`config.mk`:
```
export PLATFORM = asap7
export DESIGN_NAME = fwd_hazard_unit
export DESIGN_NICKNAME = d
export VERILOG_FILES = /design/src/rtl/fwd_hazard_unit.sv
export SDC_FILE = /design/constraint.sdc
export NUM_CORES = 1
export LEC_CHECK = 0
export ABC_AREA = 1
export BUFFER_PORTS_ARGS = -buffer_cell BUFx4_ASAP7_75t_R
export CORE_AREA = 0.8 0.8 8 8.2
export CORNER = TC
export CTS_CLUSTER_DIAMETER = 10
export DETAILED_ROUTE_END_ITERATION = 8
export DIE_AREA = 0 0 8.8 9
export PLACE_DENSITY = 0.87
export REMOVE_ABC_BUFFERS = 1
export SYNTH_ARGS = -nofsm -noshare
export SYNTH_HDL_FRONTEND = slang
export SYNTH_SLANG_ARGS = --single-unit
```
`constraint.sdc`:
```
# times in ps, capacitances in fF
create_clock -name clk -period 210 [get_ports clk]
set_input_delay 10.5 -clock clk [delete_from_list [all_inputs] [get_ports clk]]
set_output_delay 10.5 -clock clk [all_outputs]
set_load 2 [all_outputs]
```
`src/rtl/fwd_hazard_unit.sv`:
```
// Operand forwarding (EX and ID-branch) and counter-based stall FSM for a 5-stage pipeline.
// Optional stall_cycles counter: define HAZ_STALL_CNT_EN.
module fwd_hazard_unit #(
    parameter int ADDR_W   = 5,
    parameter int NUM_SRC  = 2,
    parameter int LOAD_LAT = 1,
    parameter int CNT_W    = $clog2(LOAD_LAT + 2)
) (
    input  logic                        clk,
    input  logic                        rst,
    input  logic [NUM_SRC*ADDR_W-1:0]   id_src,
    input  logic [NUM_SRC-1:0]          id_src_vld,
    input  logic                        id_is_branch,
    input  logic [NUM_SRC*ADDR_W-1:0]   ex_src,
    input  logic [ADDR_W-1:0]           ex_rd,
    input  logic                        ex_regwrite,
    input  logic                        ex_memread,
    input  logic [ADDR_W-1:0]           mem_rd,
    input  logic                        mem_regwrite,
    input  logic                        mem_memread,
    input  logic [ADDR_W-1:0]           wb_rd,
    input  logic                        wb_regwrite,
    input  logic                        mem_stall,
    input  logic                        flush,
    output logic [2*NUM_SRC-1:0]        fwd_ex,
    output logic [2*NUM_SRC-1:0]        fwd_id,
    output logic                        stall,
    output logic [1:0]                  stall_cause,
    output logic                        dbg_state
`ifdef HAZ_STALL_CNT_EN
    ,
    output logic [31:0]                 stall_cycles
`endif
);

    typedef enum logic {IDLE = 1'b0, STALL = 1'b1} state_t;

    localparam logic [CNT_W-1:0] NEED_ONE     = CNT_W'(1);
    localparam logic [CNT_W-1:0] NEED_TWO     = CNT_W'(2);
    localparam logic [CNT_W-1:0] NEED_LOAD    = CNT_W'(LOAD_LAT);
    localparam logic [CNT_W-1:0] NEED_BR_LOAD = CNT_W'(LOAD_LAT + 1);

    state_t            state;
    logic [CNT_W-1:0]  cnt;
    logic [CNT_W-1:0]  need;
    logic [1:0]        cause;
    logic [CNT_W-1:0]  src_need;
    logic [1:0]        src_cause;
    logic [ADDR_W-1:0] ex_s;
    logic [ADDR_W-1:0] id_s;

    always_comb begin
        fwd_ex    = '0;
        fwd_id    = '0;
        need      = '0;
        cause     = 2'b00;
        src_need  = '0;
        src_cause = 2'b00;
        ex_s      = '0;
        id_s      = '0;
        for (int i = 0; i < NUM_SRC; i++) begin
            ex_s = ex_src[i*ADDR_W +: ADDR_W];
            id_s = id_src[i*ADDR_W +: ADDR_W];

            if (mem_regwrite && mem_rd != '0 && mem_rd == ex_s)
                fwd_ex[2*i +: 2] = 2'b01;
            else if (wb_regwrite && wb_rd != '0 && wb_rd == ex_s)
                fwd_ex[2*i +: 2] = 2'b10;

            // A load still in MEM has no data yet, so it cannot feed the ID compare.
            if (id_is_branch && id_src_vld[i]) begin
                if (mem_regwrite && !mem_memread && mem_rd != '0 && mem_rd == id_s)
                    fwd_id[2*i +: 2] = 2'b01;
                else if (wb_regwrite && wb_rd != '0 && wb_rd == id_s)
                    fwd_id[2*i +: 2] = 2'b10;
            end

            src_need  = '0;
            src_cause = 2'b00;
            if (id_src_vld[i] && id_s != '0) begin
                if (id_is_branch && ex_memread && id_s == ex_rd) begin
                    src_need  = NEED_BR_LOAD;
                    src_cause = 2'b11;
                end else if (id_is_branch && ex_regwrite && id_s == ex_rd) begin
                    src_need  = NEED_ONE;
                    src_cause = 2'b10;
                end else if (id_is_branch && mem_memread && id_s == mem_rd) begin
                    src_need  = NEED_ONE;
                    src_cause = 2'b11;
                end else if (!id_is_branch && ex_memread && id_s == ex_rd) begin
                    src_need  = NEED_LOAD;
                    src_cause = 2'b01;
                end
            end

            // Longest hazard wins; on equal length a load cause is reported.
            if (src_need > need) begin
                need  = src_need;
                cause = src_cause;
            end else if (src_need == need && src_need != '0 && src_cause == 2'b11) begin
                cause = src_cause;
            end
        end

        if (!rst) begin
            fwd_ex = '0;
            fwd_id = '0;
        end
    end

    always_comb begin
        if (!rst || flush)
            stall = 1'b0;
        else if (state == STALL)
            stall = 1'b1;
        else
            stall = (need != '0);
    end

    assign dbg_state = (state == STALL);

    always_ff @(posedge clk or negedge rst) begin
        if (!rst) begin
            state       <= IDLE;
            cnt         <= '0;
            stall_cause <= 2'b00;
        end else if (flush) begin
            state       <= IDLE;
            cnt         <= '0;
            stall_cause <= 2'b00;
        end else if (!mem_stall) begin
            case (state)
                IDLE: begin
                    stall_cause <= (need != '0) ? cause : 2'b00;
                    if (need >= NEED_TWO) begin
                        state <= STALL;
                        cnt   <= need - NEED_ONE;
                    end
                end
                STALL: begin
                    if (cnt == NEED_ONE) begin
                        state <= IDLE;
                        cnt   <= '0;
                    end else begin
                        cnt <= cnt - NEED_ONE;
                    end
                end
                default: begin
                    state <= IDLE;
                    cnt   <= '0;
                end
            endcase
        end
    end

`ifdef HAZ_STALL_CNT_EN
    always_ff @(posedge clk or negedge rst) begin
        if (!rst)
            stall_cycles <= '0;
        else if (stall && stall_cycles != 32'hFFFF_FFFF)
            stall_cycles <= stall_cycles + 32'd1;
    end
`endif

endmodule

```
After elaboration in Yosys (flattened, before gate mapping) --
Cells that the tools add are included. W data, S select, Z words.
Word-level totals: bits in registers 5, input bits 47, output and inout port bits 12, logic and storage cells 126
Operators by class: $add $sub $neg 2, order comparisons 3, equality and inequality tests 19, mux-type cells 52, bitwise logic cells 1, reductions and logical operators 46
Operator list (number):
- $mux W2 | 36
- $eq A5 B5 Y1 | 12
- $logic_and A1 B1 Y1 | 32
- $reduce_bool A5 Y1 | 4
- $mux W1 | 12
- $mux W4 | 2
- $reduce_bool A2 Y1 | 3
- $eq A2 B2 Y1 const B | 2
- $pmux W2 S2 | 1
- $reduce_and A2 Y1 | 2
- $sub A2 B1 Y2 const B | 2
- $logic_not A1 Y1 | 3
- $ne A3 B3 Y1 const B | 1
- $eq A2 B1 Y1 const B | 1
- $eq A2 B2 Y1 | 1
- $ge A2 B2 Y1 const B | 1
- $gt A2 B1 Y1 const B | 1
- $gt A2 B2 Y1 | 1
- $logic_not A2 Y1 | 1
- $ne A2 B1 Y1 const B | 1
- $ne A2 B2 Y1 const B | 1
- $pmux W1 S2 | 1
- $logic_or A1 B1 Y1 | 1
- $not A1 Y1 | 1

Logic depth before layout (Yosys ltp) --
Gate-level depths: netlist (run 1).
depth in word-level cells 19, depth in mapped cells 11, gate-level depth less buffers 11

Least setup slack after synthesis (run 1) --
OpenSTA, ideal clock, no wires.
kind register -> register, from register state (netlist: dbg_state), to register cnt[1], arrival 188.4 ps, path slack -2.2 ps, cell stages (with the launch flop) 6, buffers on the path 0, path through DFFASRHQNx1 -> INVx1 -> NOR2x1 -> NAND2x2 -> NAND3x1 -> OAI21x1
On the way: word-level cells in the longest chain between the ends 4
RTL lines:
- from (decl) | line 43 | state_t state;
- from (signal assigned) | line 124 | state <= IDLE;
- from (signal assigned) | line 128 | state <= IDLE;
- from (signal assigned) | line 136 | state <= STALL;
- $not A1 Y1
- $pmux W2 S2 | line 132 | case (state)
- $mux W2 | line 131 | end else if (!mem_stall) begin
- $mux W2 | line 127 | end else if (flush) begin
- to (signal assigned) | line 137 | cnt <= need - NEED_ONE;
- to (signal assigned) | line 145 | cnt <= cnt - NEED_ONE;
- to (decl) | line 44 | logic [CNT_W-1:0] cnt;
Parallel ways exist; a longest one is shown, timed or not. The select of a mux whose other input is x is not followed. A chain may end at the register's enable or synchronous reset.

Final worst setup path (run 1) --
from input id_src[3], to output stall
On the way: word-level cells in the longest chain between the ends 14
RTL lines:
- from (decl) | line 11 | input logic [NUM_SRC*ADDR_W-1:0] id_src,
- $eq A5 B5 Y1 | line 81, 84, 90
- $logic_and A1 B1 Y1 | line 90 | end else if (!id_is_branch && ex_memread && id_s == ex_rd) begin
- $mux W1 | line 90
- $mux W1 | line 87 | end else if (id_is_branch && mem_memread && id_s == mem_rd) begin
- $mux W1 | line 84 | end else if (id_is_branch && ex_regwrite && id_s == ex_rd) begin
- $mux W2 | line 81 | if (id_is_branch && ex_memread && id_s == ex_rd) begin
- $mux W2 * | line 80 | if (id_src_vld[i] && id_s != '0) begin
- $gt A2 B1 Y1 | line 97 | if (src_need > need) begin
- $mux W2 * | line 97
- $gt A2 B2 Y1 | line 97
- $mux W2 * | line 97
- $reduce_bool A2 Y1 * | line 117 | stall = (need != '0);
- $mux W1 * | line 114 | else if (state == STALL)
- $mux W1 * | line 112 | if (!rst || flush)
- to (decl) | line 27 | output logic stall,
Mark *: on every way between the ends. The rest lies on a longest branch, timed or not.

==> results of run 1 <==
cell type report:
class | instances | area, sq um
fillers | 237 | 16.4
inverters | 27 | 1.25
repair buffers | 90 | 10.6
well taps | 54 | 1.57
clock buffers | 4 | 0.292
flip-flops and latches | 5 | 1.90
tie cells | 5 | 0.219
multi-input cells | 152 | 20.1
sequential cells by signal (all words and copies together), names as in the netlist:
signal,flops
dbg_state,1
cnt,2
stall_cause,2
final timing paths:
kind | endpoint | from
setup / recovery | stall | id_src[3]
hold / removal | dbg_state | mem_stall
setup reg to reg | cnt[0] | dbg_state
hold reg to reg | stall_cause[0] | stall_cause[0]
max in group asynchronous | cnt[1] | rst
min in group asynchronous | dbg_state | rst
kinds of logic after synthesis:
logic type / synth area share, %
AO/OA/AOI/OAI: 10.1
other: 0.190
flip-flops: 8.23
XOR/XNOR: 35.3
AND/OR/NAND/NOR: 39.9
buffers and inverters: 6.20
per-stage QoR:
step,power (uW),setup TNS (ps),std cells,util [%]
finish,202,-6.64,337,68.6
global route,211,-18.7,337,68.6
CTS,199,-7.74,337,67.2
detailed placement,159,-149,330,63.1
global placement,157,-129,330,63.1
floorplan,104,-3.65,189,-
cell usage after synthesis (all sizes together) (2+ instances only):
library cell / count
OA21: 4
NAND3: 7
OR5: 2
AND4: 5
OAI21: 4
BUF: 3
AND5: 2
NAND2: 12
OR2: 2
XOR2: 18
DFFASRHQN: 5
NOR2: 19
XNOR2: 32
AND2: 6
OR3: 11
NOR3: 9
AND3: 5
AOI21: 5
INV: 27
AO21: 5
worst max-delay path: stages:
cell and delay [ps]:
BUFx12f 13, XNOR2x2 36, NAND2x2 20, NOR2x2 21, NAND3x2 21, NAND2x1 14
NOR2x1 12, NOR2x1 14, AOI211x1 16, BUFx5 26
routing by layer:
metal | up-vias | track usage (%) | share of wire (%)
M3 | 138 | 20.9 | 54
M2 | 1021 | 17.7 | 32
M6 | 0 | 0 | 0
M7 | - | 0 | 0
M4 | 34 | 2.24 | 10
M1 | 780 | - | -
M5 | 0 | 2.85 | 4.2
power by group through the flow:
stage                     Sequential [uW]  Combinational, uW  Clock (uW)
after floorplan                      22.3               82.0           0
after global placement               22.3                135           0
after detailed placement             22.4                137           0
after CTS                            22.0                146        30.9
after global routing                 22.1                155        33.3
final                                22.0                149        30.2
timing repair:
item                       CTS  global route
setup buffers                2             0
resized for setup           47            11
pin swaps                   38            17
hold endpoints to repair     5             0
setup endpoints to repair    6             7
hold buffers                 1             0
==> summary.md, run 1 <==
| Metric | Value |
|---|---|
| Outcome | finished with violations |
| Violated checks | setup timing |
| Largest cells by area after synthesis | XNOR2x2 17%, XOR2x2 13%, DFFASRHQNx1 8.2% |
| Congestion Overflow GR | 0 |
| #FFs+latches synth | 5 |
| Internal Pwr Total | 127 uW |
| Power density cells | 5620 nW/um^2 |
| Fmax achieved | 4.62 GHz |
| Antenna cell count | 0 |
| RSZ-0062 raised after global routing | yes |
| Slew @ Worst Pin | ~39 ps |
| First-pass GRT wire length | 890 um |
| Post-Syn Area per Cell | 0.123 sq um |
| Largest net degree at the start of global routing | 9 |
| Yosys warns | 1 |
| Root Driver | BUFx2 |
| Comb power frac | 74.1% |
| Period utilisation layout | 103% |
| Sw Ratio | a little under two fifths |
| Share of the synthesized area in the top cell type | around 17% |
| Total CTS buffers | 3 |
| Remaining DRCs | 0 |
| Die height | 9 um |
| CP startpoint kind | input port |
| Reported leakage power | 0.0331 uW |
| Total Routing Usage GR | about 9.1% |
| M2 wire length | 175 um |
| Worst hold path depth | 3 |
| Setup CP Type | input port to output pin |
| Gpl congestion | 0.564 |
| DIE WIDTH | 8.80 um |
| DIE AREA | a little under 80 sq um |
| DP Worst Slack | -30.4 ps |
| Clock share of power | roughly 15% |
| Final WS setup | -6.64 ps |
| Routed length on M3 | around 300 um |
| Flop pwr share | 10.9% |
| Syn Std Cell Area | 23.0 sq um |
| CP Data Arrival Time | 206 ps |
| Area Overhead vs Synth | 56.0% |
| Worst Setup End Kind | output pin |
| Core Region | 52.4 sq um |
| IR drop worst, VDD | 1.26 mV |
| Max-cap violations | 0 |
| Async S/R FF share, synth | 100% |
| Ys flop type | DFFASRHQNx1 |
| Critical Path RT | 200 ps |
| CTS tree | done |
| Final Slew Violations | 0 |
| Final WL | between 500 and 600 um |
| Detailed Routing Iterations Pass 1 | 3 |
| Final setup fails | 1 |
| Clock Sinks | 5 |
| Vias | 1973 |
| Share of post-route cells with drive strength above 1 | 59.0% |
| Commonest non-fill, non-tap cell in the layout | BUFx4 |
| Psw | 74.9 uW |
| Worst Hold Class | input port to register |
| Vias per cell | 5.85 |
| DR WL M4 | 56 um |
| R2r worst-path depth | 6 |
| Post-DRT Antenna Nets | 0 |
| Starting Density | 44.0% |
| WL per Instance | 1.62 um |
| Worst Skew | 1.41 ps |
| Hold slack | 7.43 ps |
| Io pins | 59 |
| Register area share after synthesis | 8.23% |
| Hpwl dp | around 460 um |
| # H-tree levels | 1 |
| Placed Area | between 30 and 40 sq um |
| Iter 0 DRT Violations | 4 |
| Most frequent cells in the layout | 34 x BUFx4, 29 x BUFx3, 24 x XNOR2x2 |
| Slew headroom | 87.7% |
| Fin crit period | 217 ps |
| Port Buffers | between 50 and 60 |
| Area leader, netlist | XNOR2x2 |
| Distinct cells, synth | 30 |
| Final nets | about 330 |
| Setup slack, reg-to-reg | between 20 and 25 ps |
| Post-route cell area | 35.9 sq um |
| Clock-pin slew on the worst setup and hold paths | between 10 and 15 ps |
| Std cell rows | 27 |
| Max clock buf depth | 2 |
| Final hold vios | 0 |
| Mapped Cells | 188 |
| Skew-Pair Late Insertion Delay | 36 ps |
| Vias in the first global route | 2051 |
| Worst-path fanout max | 4 |
No activity file was read; power rests on OpenSTA's default activity.
==> run 2, diff against run 1 <==
--- a/config.mk
+++ b/config.mk
@@ -7,13 +7,14 @@
 export LEC_CHECK = 0
 export ABC_AREA = 1
 export BUFFER_PORTS_ARGS = -buffer_cell BUFx4_ASAP7_75t_R
-export CORE_AREA = 0.8 0.8 8 8.2
+export CORE_AREA = 0.8 0.8 8.3 8.5
 export CORNER = TC
 export CTS_CLUSTER_DIAMETER = 10
 export DETAILED_ROUTE_END_ITERATION = 8
-export DIE_AREA = 0 0 8.8 9
-export PLACE_DENSITY = 0.87
+export DIE_AREA = 0 0 9.1 9.3
+export PLACE_DENSITY = 0.83
 export REMOVE_ABC_BUFFERS = 1
+export SKIP_CTS_REPAIR_TIMING = 1
 export SYNTH_ARGS = -nofsm -noshare
 export SYNTH_HDL_FRONTEND = slang
 export SYNTH_SLANG_ARGS = --single-unit
==> run 2 against run 1 <==
Against the previous run: the flow still finishes with violations (setup timing); combinational power hardly changed; final cell count grew 1.5%; global-route usage shrank 1.1 points; wire length shrank 2.2%; via count down 0.71%; sequential share of layout area about the same.
==> summary.md, run 2 (synthesized netlist as in run 1, its figures left out) <==
| Metric | Value |
|---|---|
| Vias per cell | 5.73 (-2.2%) |
| R2r worst-path depth | 6 (unchanged) |
| CP Data Arrival Time | 209 ps (+3 ps) |
| Worst setup path startpoint | id_is_branch |
| RSZ-0062 raised after global routing | yes |
| Outcome | finished with violations |
| Slew headroom | 87.7% (about the same) |
| Placed Area | 33.0 sq um (about the same) |
| Setup slack, reg-to-reg | 23 ps (+2 ps) |
| Fillers | 266 (+12%) |
| Final setup fails | 1 (unchanged) |
| CTS tree | done |
| Core Region | 56.3 sq um (+7.6%) |
| Layout Cells excl Fill | 342 (+1.5%) |
| Antenna cell count | 0 (unchanged) |
| Vias | 1959 (-0.71%) |
| Clock-pin slew on the worst setup and hold paths | 12 ps (about the same) |
| Iter 0 DRT Violations | 27 (+23) |
| CP endpoint | stall |
| Worst Skew | 1.58 ps (+0.168 ps) |
| Largest delay share family, worst path | simple AND/OR/NAND/NOR gates |
| Final nets | 334 (+0.91%) |
| Post-route setup TNS | -9.41 ps (-2.77 ps) |
| # H-tree levels | 1 (unchanged) |
| Slew @ Worst Pin | 39.3 ps (-0.0885 ps) |
| Worst path slowest cell | BUFx5 |
| Violated checks | setup timing |
| Hpwl dp | 462 um (-0.41%) |
| Io pins | 59 (unchanged) |
| Die height | 9.30 um (+3.3%) |
| Max-cap violations | 0 (unchanged) |
| Final Slew Violations | 0 (unchanged) |
| CP startpoint kind | input port |
| Port Buffers | 58 (unchanged) |
| Skew-Pair Late Insertion Delay | 36 ps (about the same) |
| Final WL | 535 um (-2.2%) |
| DP Worst Slack | -33.5 ps (-3.11 ps) |
| Critical path cell sequence | BUFx4 -> INVx1 -> AND2x2 -> INVx1 -> NOR3x1 -> NOR3x1 -> NOR2x1 -> NOR2x1 -> AOI211x1 -> BUFx5 |
| Gpl congestion | 0.571 (+1.3%) |
| Congestion Overflow GR | 0 (unchanged) |
| IR drop worst, VDD | 0.968 mV (-23%) |
| WP depth | 10 (unchanged) |
| RR Endpoint | cnt[0] |
| Crit Reg-Reg Startpoint | dbg_state |
| Fin crit period | 219 ps (+2.77 ps) |
| WL per Instance | 1.56 um (-3.6%) |
| Most frequent cells in the layout | 36 x BUFx4, 31 x BUFx3, 24 x XNOR2x2 |
| Slowest stage delay, CP | 27 ps (-9 ps) |
| DIE AREA | 84.6 sq um (+6.9%) |
| Remaining DRCs | 0 (unchanged) |
| First-pass GRT wire length | 858 um (-3.6%) |
| Final hold vios | 0 (unchanged) |
| Detailed Routing Iterations Pass 1 | 4 (+1) |
| Area Overhead vs Synth | 57.4% |
| Worst-path fanout max | 6 (+2) |
| Total Routing Usage GR | 8.02% (-1.1 points) |
| Starting Density | 40.9% (-3.1 points) |
| DIE WIDTH | 9.10 um (+3.4%) |
| Fmax achieved | 4.56 GHz (-1.3%) |
| Std cell rows | 28 (+3.7%) |
| Largest net degree at the start of global routing | 9 (unchanged) |
| Max clock buf depth | 2 (unchanged) |
| Reported leakage power | 0.0334 uW (+1.0%) |
| Layout Utilization | 64.4% (-4.3 points) |
| Final WS setup | -9.41 ps (-2.77 ps) |
| Root Driver | BUFx2 |
| Critical Path RT | 200 ps (about the same) |
| Share of post-route cells with drive strength above 1 | 59.4% (+0.43 points) |
| Post-DRT Antenna Nets | 0 (unchanged) |
| Post-route cell area | 36.3 sq um (+0.93%) |
| Vias in the first global route | 2060 (+0.44%) |
| Period utilisation layout | 104% (+1.3 points) |
| CP Buf/Inv Count | 4 (+2) |
| Commonest non-fill, non-tap cell in the layout | BUFx4 |
| Worst Hold Class | input port to register |
| Clock Sinks | 5 (unchanged) |
| Total CTS buffers | 3 (unchanged) |
| Placed Instances | 331 (+0.30%) |
| Setup CP Type | input port to output pin |
| Power density cells | 5600 nW/um^2 (-0.18%) |
| Worst Setup End Kind | output pin |
run 2: how the worst min path moves through the flow:
stage                     startpoint         to  cells past startpoint
final                      mem_stall  dbg_state                      3
after global routing       mem_stall  dbg_state                      3
after CTS                        rst     cnt[1]                      2
after detailed placement         rst  dbg_state                      2
after global placement           rst  dbg_state                      2
after floorplan                  rst     cnt[0]                      0
run 2: power breakdown:
| group | internal [uW] | switching (uW) |
|---|---|---|
| clock | 19.0 | 11.8 |
| sequential | 20.6 | 1.39 |
| combinational | 87.4 | 63.0 |
| total | 127 | 76.2 |
run 2: layout make-up:
cell class	instances	area (sq um)	area share, %
Clock buffer	4	0.292	0.804
Inverter	27	1.25	3.46
Multi-Input combinational cell	152	20.2	55.8
Sequential cell	5	1.90	5.23
Tap cell	56	1.63	4.50
Tie cell	5	0.219	0.603
Timing Repair Buffer	93	10.7	29.6
run 2: tightest hold or removal path, stage by stage:
cell and delay, ps:
BUFx4 20, OR3x1 16, OAI22x1 8
run 2: metrics by stage:
stage | total power (uW) | hold WS [ps]
after floorplan | 104 | -10.7
after global placement | 157 | 32.5
after detailed placement | 158 | 32.5
after CTS | 189 | -7.03
after global routing | 211 | 5.82
final | 203 | 6.30
run 2: metal layers:
layer	vias up	part of all wire, %	global-route usage (%)	wire, um
M5	0	4.5	2.54	24
M7	-	0	0	0
M1	786	-	-	-
M6	0	0	0	0
M2	1012	33	16.0	176
M4	35	8.8	2.01	47
M3	126	54	17.8	287
==> run 3, diff against run 2 <==
--- a/config.mk
+++ b/config.mk
@@ -14,7 +14,6 @@
 export DIE_AREA = 0 0 9.1 9.3
 export PLACE_DENSITY = 0.83
 export REMOVE_ABC_BUFFERS = 1
-export SKIP_CTS_REPAIR_TIMING = 1
 export SYNTH_ARGS = -nofsm -noshare
 export SYNTH_HDL_FRONTEND = slang
 export SYNTH_SLANG_ARGS = --single-unit
==> run 3 against run 2 <==
Against the previous run: the run still ends with setup timing unresolved; largest cell class unchanged; final cell count rose by 0.29%; clock power hardly changed; fmax is 0.98% higher; non-clock buffer count up 1; via count grew 0.92%; hold slack barely moved; final area rose by 0.60%; critical endpoint unchanged.
==> summary.md, run 3 (synthesized netlist as in run 1, its figures left out) <==
| Metric | Value |
|---|---|
| Crit Reg-Reg Startpoint | dbg_state |
| Final setup fails | 1 (unchanged) |
| Setup slack, reg-to-reg | 23 ps (about the same) |
| Comb power frac | 74.4% (+0.4 points) |
| Total Routing Usage GR | 8.53% (+0.50 points) |
| Skew-Pair Late Insertion Delay | 36 ps (about the same) |
| Tot Pwr | 206 uW (+1.6%) |
| Std cell rows | 28 (unchanged) |
| Sequential Area | 1.90 sq um (unchanged) |
| Area Overhead vs Synth | 58.4% |
| Internal Pwr Total | 128 uW (+0.52%) |
| Setup CP Type | input port to output pin |
| Flop pwr share | 10.7% (about the same) |
| Violated checks | setup timing |
| Max-cap violations | 0 (unchanged) |
| Final nets | 335 (+0.30%) |
| Vias | 1977 (+0.92%) |
| DIE AREA | 84.6 sq um (unchanged) |
| Vias per cell | 5.76 (+0.62%) |
| Fmax achieved | 4.60 GHz (+0.98%) |
| Period utilisation layout | 103% (-1.0 points) |
| Slew headroom | 87.7% (about the same) |
| Area of the multi-input gates | 20.5 sq um (+1.3%) |
| Fillers | 255 (-4.1%) |
| Fin crit period | 217 ps (-2.13 ps) |
| Remaining DRCs | 0 (unchanged) |
| First-pass GRT wire length | 908 um (+5.8%) |
| CTS tree | done |
| CP startpoint kind | input port |
| DP Worst Slack | -33.5 ps (unchanged) |
| Slew @ Worst Pin | 39.5 ps (+0.237 ps) |
| Sw Ratio | 38.1% (+0.65 points) |
| # H-tree levels | 1 (unchanged) |
| Hold Path Origin | mem_stall |
| Post-route setup TNS | -7.28 ps (+2.13 ps) |
| Final WS setup | -7.28 ps (+2.13 ps) |
| Core Region | 56.3 sq um (unchanged) |
| Post-DRT Antenna Nets | 0 (unchanged) |
| Worst Hold Class | input port to register |
| R2r worst-path depth | 6 (unchanged) |
| Critical Path RT | 200 ps (about the same) |
| WL per Instance | 1.61 um (+3.1%) |
| Worst setup path startpoint | ex_rd[0] |
| Final hold vios | 0 (unchanged) |
| Largest net degree at the start of global routing | 9 (unchanged) |
| Routed length on M3 | 288 um (+0.35%) |
| Worst Setup End Kind | output pin |
| Die height | 9.30 um (unchanged) |
| Antenna cell count | 0 (unchanged) |
| M2 wire length | 193 um (+9.7%) |
| Worst Skew | 1.53 ps (-0.0490 ps) |
| RSZ-0062 raised after global routing | yes |
| Io pins | 59 (unchanged) |
| Most frequent cells in the layout | 35 x BUFx4, 28 x BUFx3, 24 x XNOR2x2 |
| Total CTS buffers | 3 (unchanged) |
| DR WL M4 | 45 um (-4.3%) |
| Port Buffers | 58 (unchanged) |
| Final WL | 553 um (+3.4%) |
| Hpwl dp | 462 um (unchanged) |
| Vias in the first global route | 2089 (+1.4%) |
| Root Driver | BUFx2 |
| Hold slack | 6.32 ps (+0.0168 ps) |
| Commonest non-fill, non-tap cell in the layout | BUFx4 |
| Share of post-route cells with drive strength above 1 | 60.6% (+1.2 points) |
| Final Slew Violations | 0 (unchanged) |
| Outcome | finished with violations |
| RR Endpoint | cnt[0] |
| Clock share of power | 14.9% (-0.3 points) |
| Detailed Routing Iterations Pass 1 | 3 (-1) |
| Psw | 78.7 uW (+3.3%) |
| Starting Density | 40.9% (unchanged) |
| Max clock buf depth | 2 (unchanged) |
| Worst-path fanout max | 3 (-3) |
| Gpl congestion | 0.571 (unchanged) |
| DIE WIDTH | 9.10 um (unchanged) |
| Clock Sinks | 5 (unchanged) |
| CP Data Arrival Time | 207 ps (-2 ps) |
| Worst hold path depth | 3 (unchanged) |
| Clock-pin slew on the worst setup and hold paths | 12 ps (about the same) |
| Iter 0 DRT Violations | 4 (-85%) |
| Worst Hold End | dbg_state |
| Power density cells | 5660 nW/um^2 (+0.96%) |
| Congestion Overflow GR | 0 (unchanged) |
| Reported leakage power | 0.0336 uW (+0.73%) |
| IR drop worst, VDD | 0.967 mV (-0.11%) |
## run 3: metrics by stage
stage	util, %	cell area [sq um]	std cells
finish	64.8	36.5	343
CTS	62.7	35.3	340
global route	64.8	36.5	343
detailed placement	58.6	33.0	331
floorplan	-	23.0	189
global placement	58.6	33.0	331
## run 3: area by class of cell
cell class | count | area share [%]
timing repair buffer | 94 | 29.3
sequential | 5 | 5.20
multi-input combinational | 152 | 56.2
tap | 56 | 4.48
inverter | 27 | 3.44
clock buffer | 4 | 0.799
tie | 5 | 0.600
## run 3: worst max-delay path by stage
stage | to | slack [ps]
2_1_floorplan | cnt[1] | -2
3_3_place_gp | cnt[0] | -28
3_5_place_dp | cnt[0] | -34
4_1_cts | stall | -11
5_1_grt | stall | -18
6_report | stall | -7
## run 3: repair_timing
action / CTS / global route
setup endpoints to repair: 6 / 9
resized for setup: 39 / 17
setup buffers: 4 / 3
hold endpoints to repair: 5 / 0
hold buffers: 1 / 0
pin swaps: 34 / 30
## run 3: power groups by stage
| stage | registers (uW) | logic (uW) | clock network [uW] |
|---|---|---|---|
| final | 22.0 | 154 | 30.8 |
| after global routing | 22.2 | 160 | 32.2 |
| after CTS | 22.0 | 146 | 30.8 |
| after detailed placement | 22.4 | 136 | 0 |
| after global placement | 22.3 | 135 | 0 |
| after floorplan | 22.3 | 82.0 | 0 |
## run 3: worst max-delay path, stage by stage
cell,delay [ps]
BUFx12f,12
XNOR2x2,37
NAND2x2,19
NOR2x2,22
NAND3x2,21
NAND2x1,13
NOR2x1,14
NOR2x1,15
AOI211x1,16
BUFx5,26
## run 3: layer usage
layer	vias up	GRT usage, %	part of all wire [%]
M4	37	2.06	8.1
M7	-	0	0
M5	0	2.64	4.5
M1	788	-	-
M6	0	0	0
M3	120	18.9	52
M2	1032	17.3	35
